### config.mk
export PLATFORM = ihp-sg13g2
export DESIGN_NAME = ftq_pd_wb_writer
export DESIGN_NICKNAME = d
export VERILOG_FILES = /design/src/rtl/ftq_pd_wb_writer_pkg.sv /design/src/rtl/ftq_pd_wb_writer_compress.sv /design/src/rtl/ftq_pd_wb_writer.sv
export SDC_FILE = /design/constraint.sdc
export NUM_CORES = 1
export LEC_CHECK = 0
export ABC_AREA = 1
export ABC_CLOCK_PERIOD_IN_PS = 2100
export BUFFER_PORTS_ARGS = -buffer_cell sg13g2_buf_2
export CORE_MARGIN = 20
export CORE_UTILIZATION = 40
export DETAILED_ROUTE_END_ITERATION = 10
export PLACE_DENSITY = 0.59
export REMOVE_ABC_BUFFERS = 1
export SLEW_MARGIN = 10
export SYNTH_ARGS = -nofsm -noshare
export SYNTH_HDL_FRONTEND = slang
export SYNTH_SLANG_ARGS = --single-unit
### constraint.sdc
create_clock -name clock -period 2.1 [get_ports clock]
set_input_delay 0.21 -clock clock [delete_from_list [all_inputs] [get_ports clock]]
set_output_delay 0.21 -clock clock [all_outputs]
set_load 0.01 [all_outputs]
### src/rtl/ftq_pd_wb_writer_pkg.sv
// Shared sizes, branch-type encodings and the compressed predecode record
// written into the FTQ pd-mem.
package ftq_pd_wb_writer_pkg;
  localparam int FTQ_SIZE      = 64;
  localparam int PREDICT_WIDTH = 16;
  localparam int FTQ_IDX_W     = $clog2(FTQ_SIZE);
  localparam int OFFSET_W      = $clog2(PREDICT_WIDTH);
  localparam int VADDR_W       = 50;

  typedef enum logic [1:0] {
    BR_NONE = 2'd0,
    BR_BR   = 2'd1,
    BR_JAL  = 2'd2,
    BR_JALR = 2'd3
  } brType_e;

  // jmpBits: [0] jalr, [1] call, [2] ret
  typedef struct packed {
    logic [PREDICT_WIDTH-1:0] brMask;
    logic                     jmpValid;
    logic [2:0]               jmpBits;
    logic [OFFSET_W-1:0]      jmpOffset;
    logic [VADDR_W-1:0]       jalTarget;
    logic [PREDICT_WIDTH-1:0] rvcMask;
  } pdEntry_t;

  typedef struct packed {
    logic [FTQ_IDX_W-1:0] ftqIdx;
    pdEntry_t             pd;
  } pdWrite_t;
endpackage

### src/rtl/ftq_pd_wb_writer_compress.sv
// Combinational compression of per-slot predecode flags into one pd-mem entry.
module ftq_pd_compress
  import ftq_pd_wb_writer_pkg::*;
(
  input  logic [PREDICT_WIDTH-1:0]   slotValid,
  input  logic [PREDICT_WIDTH-1:0]   isRVC,
  input  logic [PREDICT_WIDTH-1:0]   isCall,
  input  logic [PREDICT_WIDTH-1:0]   isRet,
  input  logic [2*PREDICT_WIDTH-1:0] brType,
  input  logic [VADDR_W-1:0]         jalTarget,
  output pdEntry_t                   entry
);
  always_comb begin
    entry           = '0;
    entry.rvcMask   = isRVC;
    entry.jalTarget = jalTarget;
    // Scan downward so the lowest qualifying jump slot wins.
    for (int i = PREDICT_WIDTH-1; i >= 0; i--) begin
      entry.brMask[i] = slotValid[i] & (brType[2*i +: 2] == BR_BR);
      if (slotValid[i] && brType[2*i+1]) begin
        entry.jmpValid  = 1'b1;
        entry.jmpOffset = OFFSET_W'(i);
        entry.jmpBits   = {isRet[i], isCall[i], brType[2*i]};
      end
    end
  end
endmodule

### src/rtl/ftq_pd_wb_writer.sv
// IFU predecode writeback: compress, buffer in a 2-entry FIFO, and drain into
// the pd-mem write port while tracking which FTQ entries were written.
module ftq_pd_wb_writer
  import ftq_pd_wb_writer_pkg::*;
(
  input  logic                       clock,
  input  logic                       reset,
  input  logic                       io_in_valid,
  output logic                       io_in_ready,
  input  logic [FTQ_IDX_W-1:0]       io_in_ftqIdx,
  input  logic [PREDICT_WIDTH-1:0]   io_in_slotValid,
  input  logic [PREDICT_WIDTH-1:0]   io_in_isRVC,
  input  logic [PREDICT_WIDTH-1:0]   io_in_isCall,
  input  logic [PREDICT_WIDTH-1:0]   io_in_isRet,
  input  logic [2*PREDICT_WIDTH-1:0] io_in_brType,
  input  logic [VADDR_W-1:0]         io_in_jalTarget,
  input  logic                       io_flush,
  input  logic                       io_wgrant,
  output logic                       io_wen_0,
  output logic [FTQ_IDX_W-1:0]       io_waddr_0,
  output logic io_wdata_0_brMask_0,  output logic io_wdata_0_brMask_1,
  output logic io_wdata_0_brMask_2,  output logic io_wdata_0_brMask_3,
  output logic io_wdata_0_brMask_4,  output logic io_wdata_0_brMask_5,
  output logic io_wdata_0_brMask_6,  output logic io_wdata_0_brMask_7,
  output logic io_wdata_0_brMask_8,  output logic io_wdata_0_brMask_9,
  output logic io_wdata_0_brMask_10, output logic io_wdata_0_brMask_11,
  output logic io_wdata_0_brMask_12, output logic io_wdata_0_brMask_13,
  output logic io_wdata_0_brMask_14, output logic io_wdata_0_brMask_15,
  output logic io_wdata_0_jmpInfo_valid,
  output logic io_wdata_0_jmpInfo_bits_0,
  output logic io_wdata_0_jmpInfo_bits_1,
  output logic io_wdata_0_jmpInfo_bits_2,
  output logic [OFFSET_W-1:0] io_wdata_0_jmpOffset,
  output logic [VADDR_W-1:0]  io_wdata_0_jalTarget,
  output logic io_wdata_0_rvcMask_0,  output logic io_wdata_0_rvcMask_1,
  output logic io_wdata_0_rvcMask_2,  output logic io_wdata_0_rvcMask_3,
  output logic io_wdata_0_rvcMask_4,  output logic io_wdata_0_rvcMask_5,
  output logic io_wdata_0_rvcMask_6,  output logic io_wdata_0_rvcMask_7,
  output logic io_wdata_0_rvcMask_8,  output logic io_wdata_0_rvcMask_9,
  output logic io_wdata_0_rvcMask_10, output logic io_wdata_0_rvcMask_11,
  output logic io_wdata_0_rvcMask_12, output logic io_wdata_0_rvcMask_13,
  output logic io_wdata_0_rvcMask_14, output logic io_wdata_0_rvcMask_15,
  output logic [FTQ_SIZE-1:0] io_written,
  output logic                io_dupWrite
);
  pdEntry_t   inEntry;
  pdEntry_t   wData;
  pdWrite_t   mem [2];
  pdWrite_t   head;
  logic [1:0] count;
  logic       wrPtr, rdPtr;
  logic       pop, push;

  ftq_pd_compress uCompress (
    .slotValid (io_in_slotValid),
    .isRVC     (io_in_isRVC),
    .isCall    (io_in_isCall),
    .isRet     (io_in_isRet),
    .brType    (io_in_brType),
    .jalTarget (io_in_jalTarget),
    .entry     (inEntry)
  );

  assign head        = mem[rdPtr];
  assign pop         = (count != 2'd0) && io_wgrant && !io_flush;
  assign io_in_ready = (count != 2'd2) || pop;
  assign push        = io_in_valid && io_in_ready && !io_flush;

  always_ff @(posedge clock) begin
    if (push) mem[wrPtr] <= '{ftqIdx: io_in_ftqIdx, pd: inEntry};
  end

  always_ff @(posedge clock or negedge reset) begin
    if (!reset) begin
      count       <= 2'd0;
      wrPtr       <= 1'b0;
      rdPtr       <= 1'b0;
      io_wen_0    <= 1'b0;
      io_waddr_0  <= '0;
      wData       <= '0;
      io_written  <= '0;
      io_dupWrite <= 1'b0;
    end else begin
      io_wen_0    <= pop;
      io_dupWrite <= pop && io_written[head.ftqIdx];
      if (pop) begin
        io_waddr_0 <= head.ftqIdx;
        wData      <= head.pd;
      end
      if (io_flush) begin
        count      <= 2'd0;
        wrPtr      <= 1'b0;
        rdPtr      <= 1'b0;
        io_written <= '0;
      end else begin
        if (push) wrPtr <= ~wrPtr;
        if (pop) begin
          rdPtr                   <= ~rdPtr;
          io_written[head.ftqIdx] <= 1'b1;
        end
        count <= count + {1'b0, push} - {1'b0, pop};
      end
    end
  end

  assign io_wdata_0_jmpInfo_valid  = wData.jmpValid;
  assign io_wdata_0_jmpInfo_bits_0 = wData.jmpBits[0];
  assign io_wdata_0_jmpInfo_bits_1 = wData.jmpBits[1];
  assign io_wdata_0_jmpInfo_bits_2 = wData.jmpBits[2];
  assign io_wdata_0_jmpOffset      = wData.jmpOffset;
  assign io_wdata_0_jalTarget      = wData.jalTarget;

  assign io_wdata_0_brMask_0  = wData.brMask[0];  assign io_wdata_0_brMask_1  = wData.brMask[1];
  assign io_wdata_0_brMask_2  = wData.brMask[2];  assign io_wdata_0_brMask_3  = wData.brMask[3];
  assign io_wdata_0_brMask_4  = wData.brMask[4];  assign io_wdata_0_brMask_5  = wData.brMask[5];
  assign io_wdata_0_brMask_6  = wData.brMask[6];  assign io_wdata_0_brMask_7  = wData.brMask[7];
  assign io_wdata_0_brMask_8  = wData.brMask[8];  assign io_wdata_0_brMask_9  = wData.brMask[9];
  assign io_wdata_0_brMask_10 = wData.brMask[10]; assign io_wdata_0_brMask_11 = wData.brMask[11];
  assign io_wdata_0_brMask_12 = wData.brMask[12]; assign io_wdata_0_brMask_13 = wData.brMask[13];
  assign io_wdata_0_brMask_14 = wData.brMask[14]; assign io_wdata_0_brMask_15 = wData.brMask[15];

  assign io_wdata_0_rvcMask_0  = wData.rvcMask[0];  assign io_wdata_0_rvcMask_1  = wData.rvcMask[1];
  assign io_wdata_0_rvcMask_2  = wData.rvcMask[2];  assign io_wdata_0_rvcMask_3  = wData.rvcMask[3];
  assign io_wdata_0_rvcMask_4  = wData.rvcMask[4];  assign io_wdata_0_rvcMask_5  = wData.rvcMask[5];
  assign io_wdata_0_rvcMask_6  = wData.rvcMask[6];  assign io_wdata_0_rvcMask_7  = wData.rvcMask[7];
  assign io_wdata_0_rvcMask_8  = wData.rvcMask[8];  assign io_wdata_0_rvcMask_9  = wData.rvcMask[9];
  assign io_wdata_0_rvcMask_10 = wData.rvcMask[10]; assign io_wdata_0_rvcMask_11 = wData.rvcMask[11];
  assign io_wdata_0_rvcMask_12 = wData.rvcMask[12]; assign io_wdata_0_rvcMask_13 = wData.rvcMask[13];
  assign io_wdata_0_rvcMask_14 = wData.rvcMask[14]; assign io_wdata_0_rvcMask_15 = wData.rvcMask[15];
endmodule

# Word level (Yosys, flattened, before mapping)
# Memory sizes are Yosys's and may differ from the RTL's.
# Index checks and enable logic that the tools add are counted.
[totals] ramBits=192 regBits=166 mem_count=1
[classes] addsub=2 mux=29 magnitude_cmp=2 bitwise_logic=19 eq_ne=17 n_reduce_logical=27
[memory_table] name="mem" depth=2 width=96 rd=1 rd_ports_with_merged_regs=0 wr=1 line_no="ftq_pd_wb_writer.sv:48" rtl="pdWrite_t mem [2];"
[ops] operator="2-to-1 mux 64 bit" count=2
[ops] operator="2-to-1 mux 8 bit" count=16
[ops] operator="OR 64 bit" count=1
[ops] operator="equality test 2 x 1 -> 1 bit, second input constant" count=16
[ops] operator="logical AND 1 bit" count=22
[ops] operator="AND 1 bit" count=16
[ops] operator="2-to-1 mux 1 bit" count=8
[ops] operator="less-than comparator 6 x 7 -> 1 bit, second input constant" count=1
[ops] operator="binary-select mux 1 bit (select 6 bit)" count=1
[ops] operator="demux 1 bit (select 6 bit)" count=1
[ops] operator=">= comparator 6 x 1 -> 1 bit, second input constant" count=1
[ops] operator="nonzero test 2 bit" count=3
[ops] operator="adder 2 x 1 -> 2 bit" count=1
[ops] operator="2-to-1 mux 2 bit" count=1
[ops] operator="!= test 2 bit, second input constant" count=1
[ops] operator="inverter 1 bit" count=2
[ops] operator="subtractor 2 x 1 -> 2 bit" count=1
[ops] operator="zero test 1 bit" count=1
[ops] operator="logical OR 1 bit" count=1

# Longest topological paths before layout
# Gate-level depths: netlist of run 1.
[logic_depth] ltp_word=17 depth_mapped=20 mapped_depth_nobuf=20

# By module
# A second synthesis of run 1 with hierarchy kept.
[unflattened] cells_unflattened=1959 hier_area_um2=30986.3
[by_module_without_submodules] module="ftq_pd_wb_writer" area_each_um2=29035.8 cells_each=1712 n_inst=1
[by_module_without_submodules] module="ftq_pd_compress" area_each_um2=1950.5 cells_each=247 n_inst=1

# Worst setup path after synthesis of run 1
# Ideal clock, no wire load.
[synth_path] kind="register to register" from="register rdPtr" to="register io_dupWrite" n_path_buf=2 arrival_time_ns=1.096 path_stages_with_launch=13 synth_period_minus_slack_ns=1.221 path_slack_ns=0.879 t_required_ns=1.975 path_cell_list="dfrbpq_1 buf_8 nand2_1 o21ai_1 buf_2 nor2_1 nand2_2 inv_1 a22oi_1 and2_1 a21oi_1 nor4_1 a21oi_1"
[synth_via] elab_chain_cells=4
[synth_lines] element="start: declaration" line_no="ftq_pd_wb_writer.sv:51" rtl="logic wrPtr, rdPtr;"
[synth_lines] element="start signal: assignment" line_no="ftq_pd_wb_writer.sv:98" rtl="rdPtr <= ~rdPtr;"
[synth_lines] element="memory (2 x 96 bit)"
[synth_lines] element="binary-select mux 1 bit (select 6 bit)" line_no="ftq_pd_wb_writer.sv:85" rtl="io_dupWrite <= pop && io_written[head.ftqIdx];"
[synth_lines] element="2-to-1 mux 1 bit (not written as such)" line_no="ftq_pd_wb_writer.sv:85"
[synth_lines] element="logical AND 1 bit" line_no="ftq_pd_wb_writer.sv:85"
[synth_lines] element="end signal: assignment" line_no="ftq_pd_wb_writer.sv:85"
[synth_lines] element="end: declaration" line_no="ftq_pd_wb_writer.sv:44" rtl="output logic io_dupWrite"
# No other way between the ends. The select of a mux whose other input is x is not followed.
# A chain may end at the register's enable or synchronous reset.

# Worst setup path after layout of run 1
[layout_path] from="register rdPtr" to="register wData, in the netlist io_wdata_0_rvcMask_2"
[layout_via] elab_chain_cells=1
[layout_lines] element="memory (2 x 96 bit)"
[layout_lines] element="end signal: assignment" line_no="ftq_pd_wb_writer.sv:88" rtl="wData <= head.pd;"
[layout_lines] element="end: declaration" line_no="ftq_pd_wb_writer.sv:47" rtl="pdEntry_t wData;"
# No other way between the ends.

==> results of run 1 <==
-- cells in the mapped netlist (all sizes together) --
cell	instances
a21o	1
a21oi	224
a221oi	4
a22oi	33
and2	11
and3	1
buf	92
dfrbpq	358
inv	218
mux2	62
nand2	241
nand2b	71
nand3	8
nand3b	1
nand4	4
nor2	224
nor2b	8
nor3	14
nor4	1
o21ai	200
tiehi	1
xor2	1
-- area by class of cell --
type	count	area, µm²
Fill cell	4238	36200
Sequential cell	358	17500
Multi-Input combinational cell	1109	9980
Timing Repair Buffer	492	4240
Clock buffer	57	2390
Tie cell	192	1390
Inverter	218	1220
Clock inverter	1	7.26
-- metrics by stage --
step / instances / area, µm² / utilization (%) / worst slack [ns]
after global placement: 2369 / 34400 / 47.1 / 0.377
after detailed placement: 2369 / 34400 / 47.1 / 0.357
after floorplan: 1877 / 30100 / - / -4.24
after global routing: 2427 / 36800 / 50.4 / 0.144
after CTS: 2427 / 36800 / 50.4 / 0.338
final: 2427 / 36800 / 50.4 / 0.354
-- worst min-delay path by stage --
stage	from	end	slack [ns]	cells past startpoint
global route	io_in_jalTarget[45]	mem[0][61]	0.003	3
global placement	mem[1][70]	mem[1][70]	0.28	2
finish	io_in_jalTarget[45]	mem[0][61]	0.04	3
CTS	io_in_jalTarget[45]	mem[0][61]	0.009	3
detailed placement	mem[0][72]	mem[0][72]	0.29	2
floorplan	mem[1][70]	mem[1][70]	0.27	2
-- cell usage in the layout (no fill, tap or decap), types with 5 or more instances in the layout --
master and count:
mux2_1 62, nor2b_1 8, buf_1 155, inv_2 5, nand3_1 8, nand2_2 5, nand2b_1 71, o21ai_1 200
dfrbpq_1 358, buf_8 12, nand2_1 236, inv_1 210, tiehi 192, nor2_1 212, buf_2 332, and2_1 11
nor3_1 10, a21oi_1 224, a22oi_1 33, buf_16 48, nor2_2 12
-- routing by layer --
metal	routed length, µm	GRT usage (%)	vias to the layer above	part of all wire [%]
Metal1	-	-	7154	-
Metal2	32800	20.1	5982	51
Metal3	30500	14.5	199	47
Metal4	1260	0.0348	0	2.0
Metal5	0	0	-	0
-- tightest hold or removal path, delay by kind of cell --
| family | cells | cell delay (ns) |
|---|---|---|
| buf+inv | 1 | 0.06 |
| simple gates | 1 | 0.04 |
| compound gates | 1 | 0.04 |
-- registers in the layout, summed over array words and instances (netlist names), 2 cells and up --
name	cells
mem	192
io_written	64
io_wdata_0_jmpOffset	4
io_wdata_0_jalTarget	50
io_waddr_0	6
count	2
-- cell families after synthesis --
group	synth area share [%]
AO/OA/AOI/OAI	14.4
XOR/XNOR	0.0490
buffers and inverters	7.10
flip-flops	59.2
multiplexers	3.80
other	0.0245
AND/OR/NAND/NOR	15.4
-- power by group --
group / total, mW / internal, mW / switching (mW)
registers: 11.9 / 11.4 / 0.561
clock network: 5.59 / 3.62 / 1.97
logic: 3.60 / 1.52 / 2.08
total: 21.1 / 16.5 / 4.61
==> impl_metrics.yaml, run 1 <==
power_and_ir_drop:
  p_leak_nw: 2460
  power_density_mw_per_mm2: 574
  fin_total_pwr_mw: 21.1
  vdd_ir_drop_max_v: 0.00917
synthesis:
  yosysSeqAreaShare_pct: 59.2
  syn-instance-count: 1778
  synthesis.area_mm2: 0.0296
  synthTopCellsByArea: "dfrbpq_1 59%, a21oi_1 6.9%, o21ai_1 6.1%, nand2_1 5.8%, nor2_1 5.2%"
  yosysWarnings: 1
  avgSynthCellArea_um2: 16.7
  ys_types: 30
  synth_seq_cells: 358
  yosys.area.top_type: "dfrbpq_1"
  synth_top_area_share_pct: 59.2
grt:
  gr-usage-all-layers_pct: 8.53
  grt_pass1_vias: 14003
  grt_first_pass_wirelength_mm: 98.1
  grt_overflow: 0
  grt_antenna_before_repair: 1
  grt_max_degree: 9
worst_setup_path:
  endpoint: "io_wdata_0_rvcMask_2"
  cp_cell_sequence: "buf_1 > buf_1 > buf_1 > buf_1 > buf_1 > buf_1 > nand2b_1 > o21ai_1 > a21oi_1"
  ff2ff_path_depth: 9
  slowest_stage: "dfrbpq_1"
  path_buf_inv: 6
  critPathTopFamily: "buffers and inverters"
  arrival_ns: 1.95
  rr_endpoint: "io_wdata_0_rvcMask_2"
  r2r-start: "rdPtr"
  crit_start: "rdPtr"
  critical_path_depth: 9
  crit_type: "reg -> reg"
  cpMostUsedCell: "buf_1"
  cp-end-kind: "register"
  max_stage_delay_ns: 0.22
  cp-start-kind: "register"
  worstPathMaxFanout: 8
  reg2reg_slack_ns: 0.35
  required_ns: 2.31
sta:
  period_minus_slack_ns: 1.75
  finClkSkew_ns: 0.0148
  setup_violations: 0
  finalHoldViolations: 0
  rsz0062_at_grt: "false"
  post-route-period-util_pct: 83.1
  slew_headroom_pct: 78.9
  max_freq_ghz: 0.573
  maxSlewViolCount: 0
  worst_pin_slew_ns: 0.528
  fin_setup_tns_ns: 0
  whs_ns: 0.0416
  drv_fanout: 0
clock_network:
  clock_sinks: 358
  clk_latency_ns: 0.34
  cts_tree: "built"
  cts_buffers: 54
  cts_setup_buffers: 0
  cts_resized: 0
  clock-root-buffer: "buf_8"
  htree_num_levels: 3
  postCtsHoldBufs: 0
  clk_pin_slew_ns: 0.03
  cts_max_path_buffers: 3
floorplan:
  die_h_um: 312
  nWellTaps: 0
  rows: 71
  start_util_pct: 40.6
  core_area_mm2: 0.0729
  ios: 320
  die_w_um: 312
  dieArea_mm2: 0.0974
run:
  max_cap_viol_count: 0
route:
  first_iter_violations: 623
  num_vias: 13335
  vias_per_cell: 5.49
  wirelength_mm: 64.5
  ant_nets: 0
  dr.pass1.iters: 4
  remaining_drc_errors: 0
  wl_per_cell_um: 26.6
place:
  gp_congestion: 0.558
  hpwl_mm: 51.7
  io_buffers: 319
layout:
  antenna_cells: 0
  drive_above_1_share_pct: 17.5
  syn_to_final_growth_pct: 24.1
  nNetsFinal: 2582
min_path:
  hold_path_class: "in -> reg"
run_status:
  outcome: "complete, no violations"
Note: power is estimated with default switching activity, not from simulation.
==> run 2, diff against run 1 <==
Settings changed: ABC_AREA 1 to 0, ABC_CLOCK_PERIOD_IN_PS 2100 to 1500, PLACE_DENSITY 0.59 to 0.61.
Clock period 2.1 ns to 1.5 ns, I/O delays scaled along.
==> run 2 against run 1 <==
- worst setup slack worse by 0.32 ns
- critical path depth unchanged
- clock skew down 0.0051 ns
- largest cell class unchanged
==> impl_metrics.yaml, run 2 <==
place:
  gp_congestion: 0.564
  hpwl_mm: 54.3
  io_buffers: 319
  dp_slack_ns: -0.0373
power_and_ir_drop:
  p_leak_nw: 2450
  power_density_mw_per_mm2: 738
  fin_total_pwr_mw: 28.3
  vdd_ir_drop_max_v: 0.0160
sta:
  max_freq_ghz: 0.683
  whs_ns: 0.0414
  post-route-period-util_pct: 97.6
  drv_fanout: 0
  period_minus_slack_ns: 1.46
  worst_pin_slew_ns: 0.289
  maxSlewViolCount: 0
  slew_headroom_pct: 88.5
  fin_setup_tns_ns: 0
  rsz0062_at_grt: "true"
  finalHoldViolations: 0
  fin_ws_ns: 0.0357
  setup_violations: 0
  finClkSkew_ns: 0.00971
route:
  top_layer: "Metal4"
  vias_per_cell: 5.75
  ant_nets: 0
  wirelength_mm: 68.6
  remaining_drc_errors: 0
  first_iter_violations: 522
  wl_per_cell_um: 30.1
  num_vias: 13114
  dr.pass1.iters: 4
  wl_metal4_mm: 1.33
  route.metal3.wl_mm: 31.6
  wl_metal2_mm: 35.7
layout:
  largest-register: "mem"
  fillers: 4034
  nNetsFinal: 2436
  antenna_cells: 0
  drive_above_1_share_pct: 20.2
  syn_to_final_growth_pct: 28.1
  final_cell_mix: "358 x dfrbpq_1, 357 x buf_2, 213 x a21oi_1"
  final_common_cell: "dfrbpq_1"
  largest_register_ffs: 192
worst_setup_path:
  max_stage_delay_ns: 0.20
  critical_path_depth: 9
  r2r-start: "rdPtr"
  path_buf_inv: 2
  crit_type: "reg -> reg"
  rr_endpoint: "io_dupWrite"
  arrival_ns: 1.67
  critPathTopFamily: "simple AND/OR/NAND/NOR gates"
  reg2reg_slack_ns: 0.04
  cp_cell_sequence: "buf_2 > nor2b_1 > a22oi_1 > buf_1 > nor2b_1 > nor4_1 > a21oi_1 > nor4_1 > a21oi_1"
  cp-end-kind: "register"
  slowest_stage: "a22oi_1"
  ff2ff_path_depth: 9
  required_ns: 1.70
  worstPathMaxFanout: 8
  cp-start-kind: "register"
clock_network:
  clock-root-buffer: "buf_8"
  cts_buffers: 54
  htree_num_levels: 3
  cts_max_path_buffers: 3
  cts_tree: "built"
  clock_sinks: 358
  clk_pin_slew_ns: 0.03
  clk_latency_ns: 0.33
floorplan:
  die_h_um: 314
  core_area_mm2: 0.0733
  ios: 320
  nWellTaps: 0
  rows: 71
  start_util_pct: 40.9
  dieArea_mm2: 0.0984
  die_w_um: 314
synthesis:
  ys.flop_type: "dfrbpq_1"
  avgSynthCellArea_um2: 19.5
  synthXorXnorAreaFrac_pct: 0.145
  synth_top_area_share_pct: 58.6
  synth_compound_area_share_pct: 12.3
  yosys.area.top_type: "dfrbpq_1"
  syn-instance-count: 1538
  synth_comb_area_leader: "simple AND/OR/NAND/NOR gates"
  synth_seq_cells: 358
  yosysWarnings: 1
  ys_top_cells_by_count: "358 x dfrbpq_1, 213 x a21oi_1, 152 x mux2_1"
  ys_types: 36
  yosysSeqAreaShare_pct: 58.6
  synth_mux_area_share_pct: 9.47
  synthesis.area_mm2: 0.0300
  synthTopCellsByArea: "dfrbpq_1 59%, mux2_1 9.2%, a21oi_1 6.5%, o21ai_1 4.2%, nor2b_1 3.9%"
  yosysMostFrequentCell: "dfrbpq_1"
  synth-simple-area-share_pct: 14.6
run_status:
  outcome: "complete, no violations"
min_path:
  hold_path_class: "in -> reg"
  min_to: "mem[0][85]"
  hold_path_depth: 3
  min_from: "io_in_slotValid[11]"
run:
  max_cap_viol_count: 0
grt:
  gr-usage-all-layers_pct: 8.94
  grt_antenna_before_repair: 0
  grt_first_pass_wirelength_mm: 102
  grt_overflow: 0
  grt_pass1_vias: 13855
  grt_max_degree: 9
==> run 2: cell types whose count changed in the layout (fill, tap and decap cells not counted), moves of 71 or more <==
cell / delta
dlygate4sd3_1: +71
inv_1: -203
mux2_1: +90
nand2_1: -148
nor2_1: -100
nor2b_1: +119
==> run 2: how the worst max path moves through the flow <==
stage,from,end,slack (ns)
floorplan,rdPtr,io_dupWrite,-1.73
global placement,rdPtr,io_wdata_0_jalTarget[44],-0.01
detailed placement,rdPtr,io_wdata_0_rvcMask_12,-0.04
CTS,rdPtr,io_dupWrite,0.007
global route,rdPtr,io_dupWrite,-0.02
finish,rdPtr,io_dupWrite,0.04
==> run 2: stage by stage <==
| stage | cell area, µm² | std cells | utilization [%] |
|---|---|---|---|
| 6_report | 38400 | 2281 | 52.3 |
| 5_1_grt | 38400 | 2281 | 52.3 |
| 4_1_cts | 38100 | 2269 | 52.0 |
| 3_5_place_dp | 34600 | 2143 | 47.3 |
| 3_3_place_gp | 34600 | 2143 | 47.3 |
| 2_1_floorplan | 29900 | 1613 | - |
==> run 2: cell families after synthesis <==
group,count (synthesis)
xor gates and xnor gates,3
other,1
muxes,156
buffers and inverters,125
and+or+nand+nor,504
AOI/OAI and AO/OA,391
DFF,358
==> run 2: per-layer routing <==
layer	vias to the layer above	GRT usage [%]
Metal1	6891	-
Metal3	210	15.0
Metal5	-	0
Metal4	0	0.0477
Metal2	6013	21.3
==> run 2: final cells by class <==
cell class                      instances  area (µm²)  area share (%)
Timing Repair Buffer                  610        6010            15.7
Clock buffer                           57        2390            6.23
Clock inverter                          1        7.26          0.0189
Multi-Input combinational cell       1054       11000            28.6
Inverter                                9        52.6           0.137
Tie cell                              192        1390            3.63
Sequential cell                       358       17500            45.7
==> run 2: power by group <==
group | total, mW | switching (mW) | internal [mW]
Sequential | 16.5 | 0.789 | 15.7
Combinational | 4.03 | 1.94 | 2.09
Clock | 7.82 | 2.75 | 5.07
==> run 2: worst min-delay path: stages <==
cell,delay (ns)
buf_2,0.07
nand3b_1,0.06
o21ai_1,0.06
==> run 2: repair_timing <==
action / in CTS / in global routing
setup buffers: 3 / 6
hold buffers: 65 / 6
hold endpoints to repair: 118 / 9
pin swaps: 2 / 4
setup endpoints to repair: 10 / 42
gates resized for setup: 1 / 19
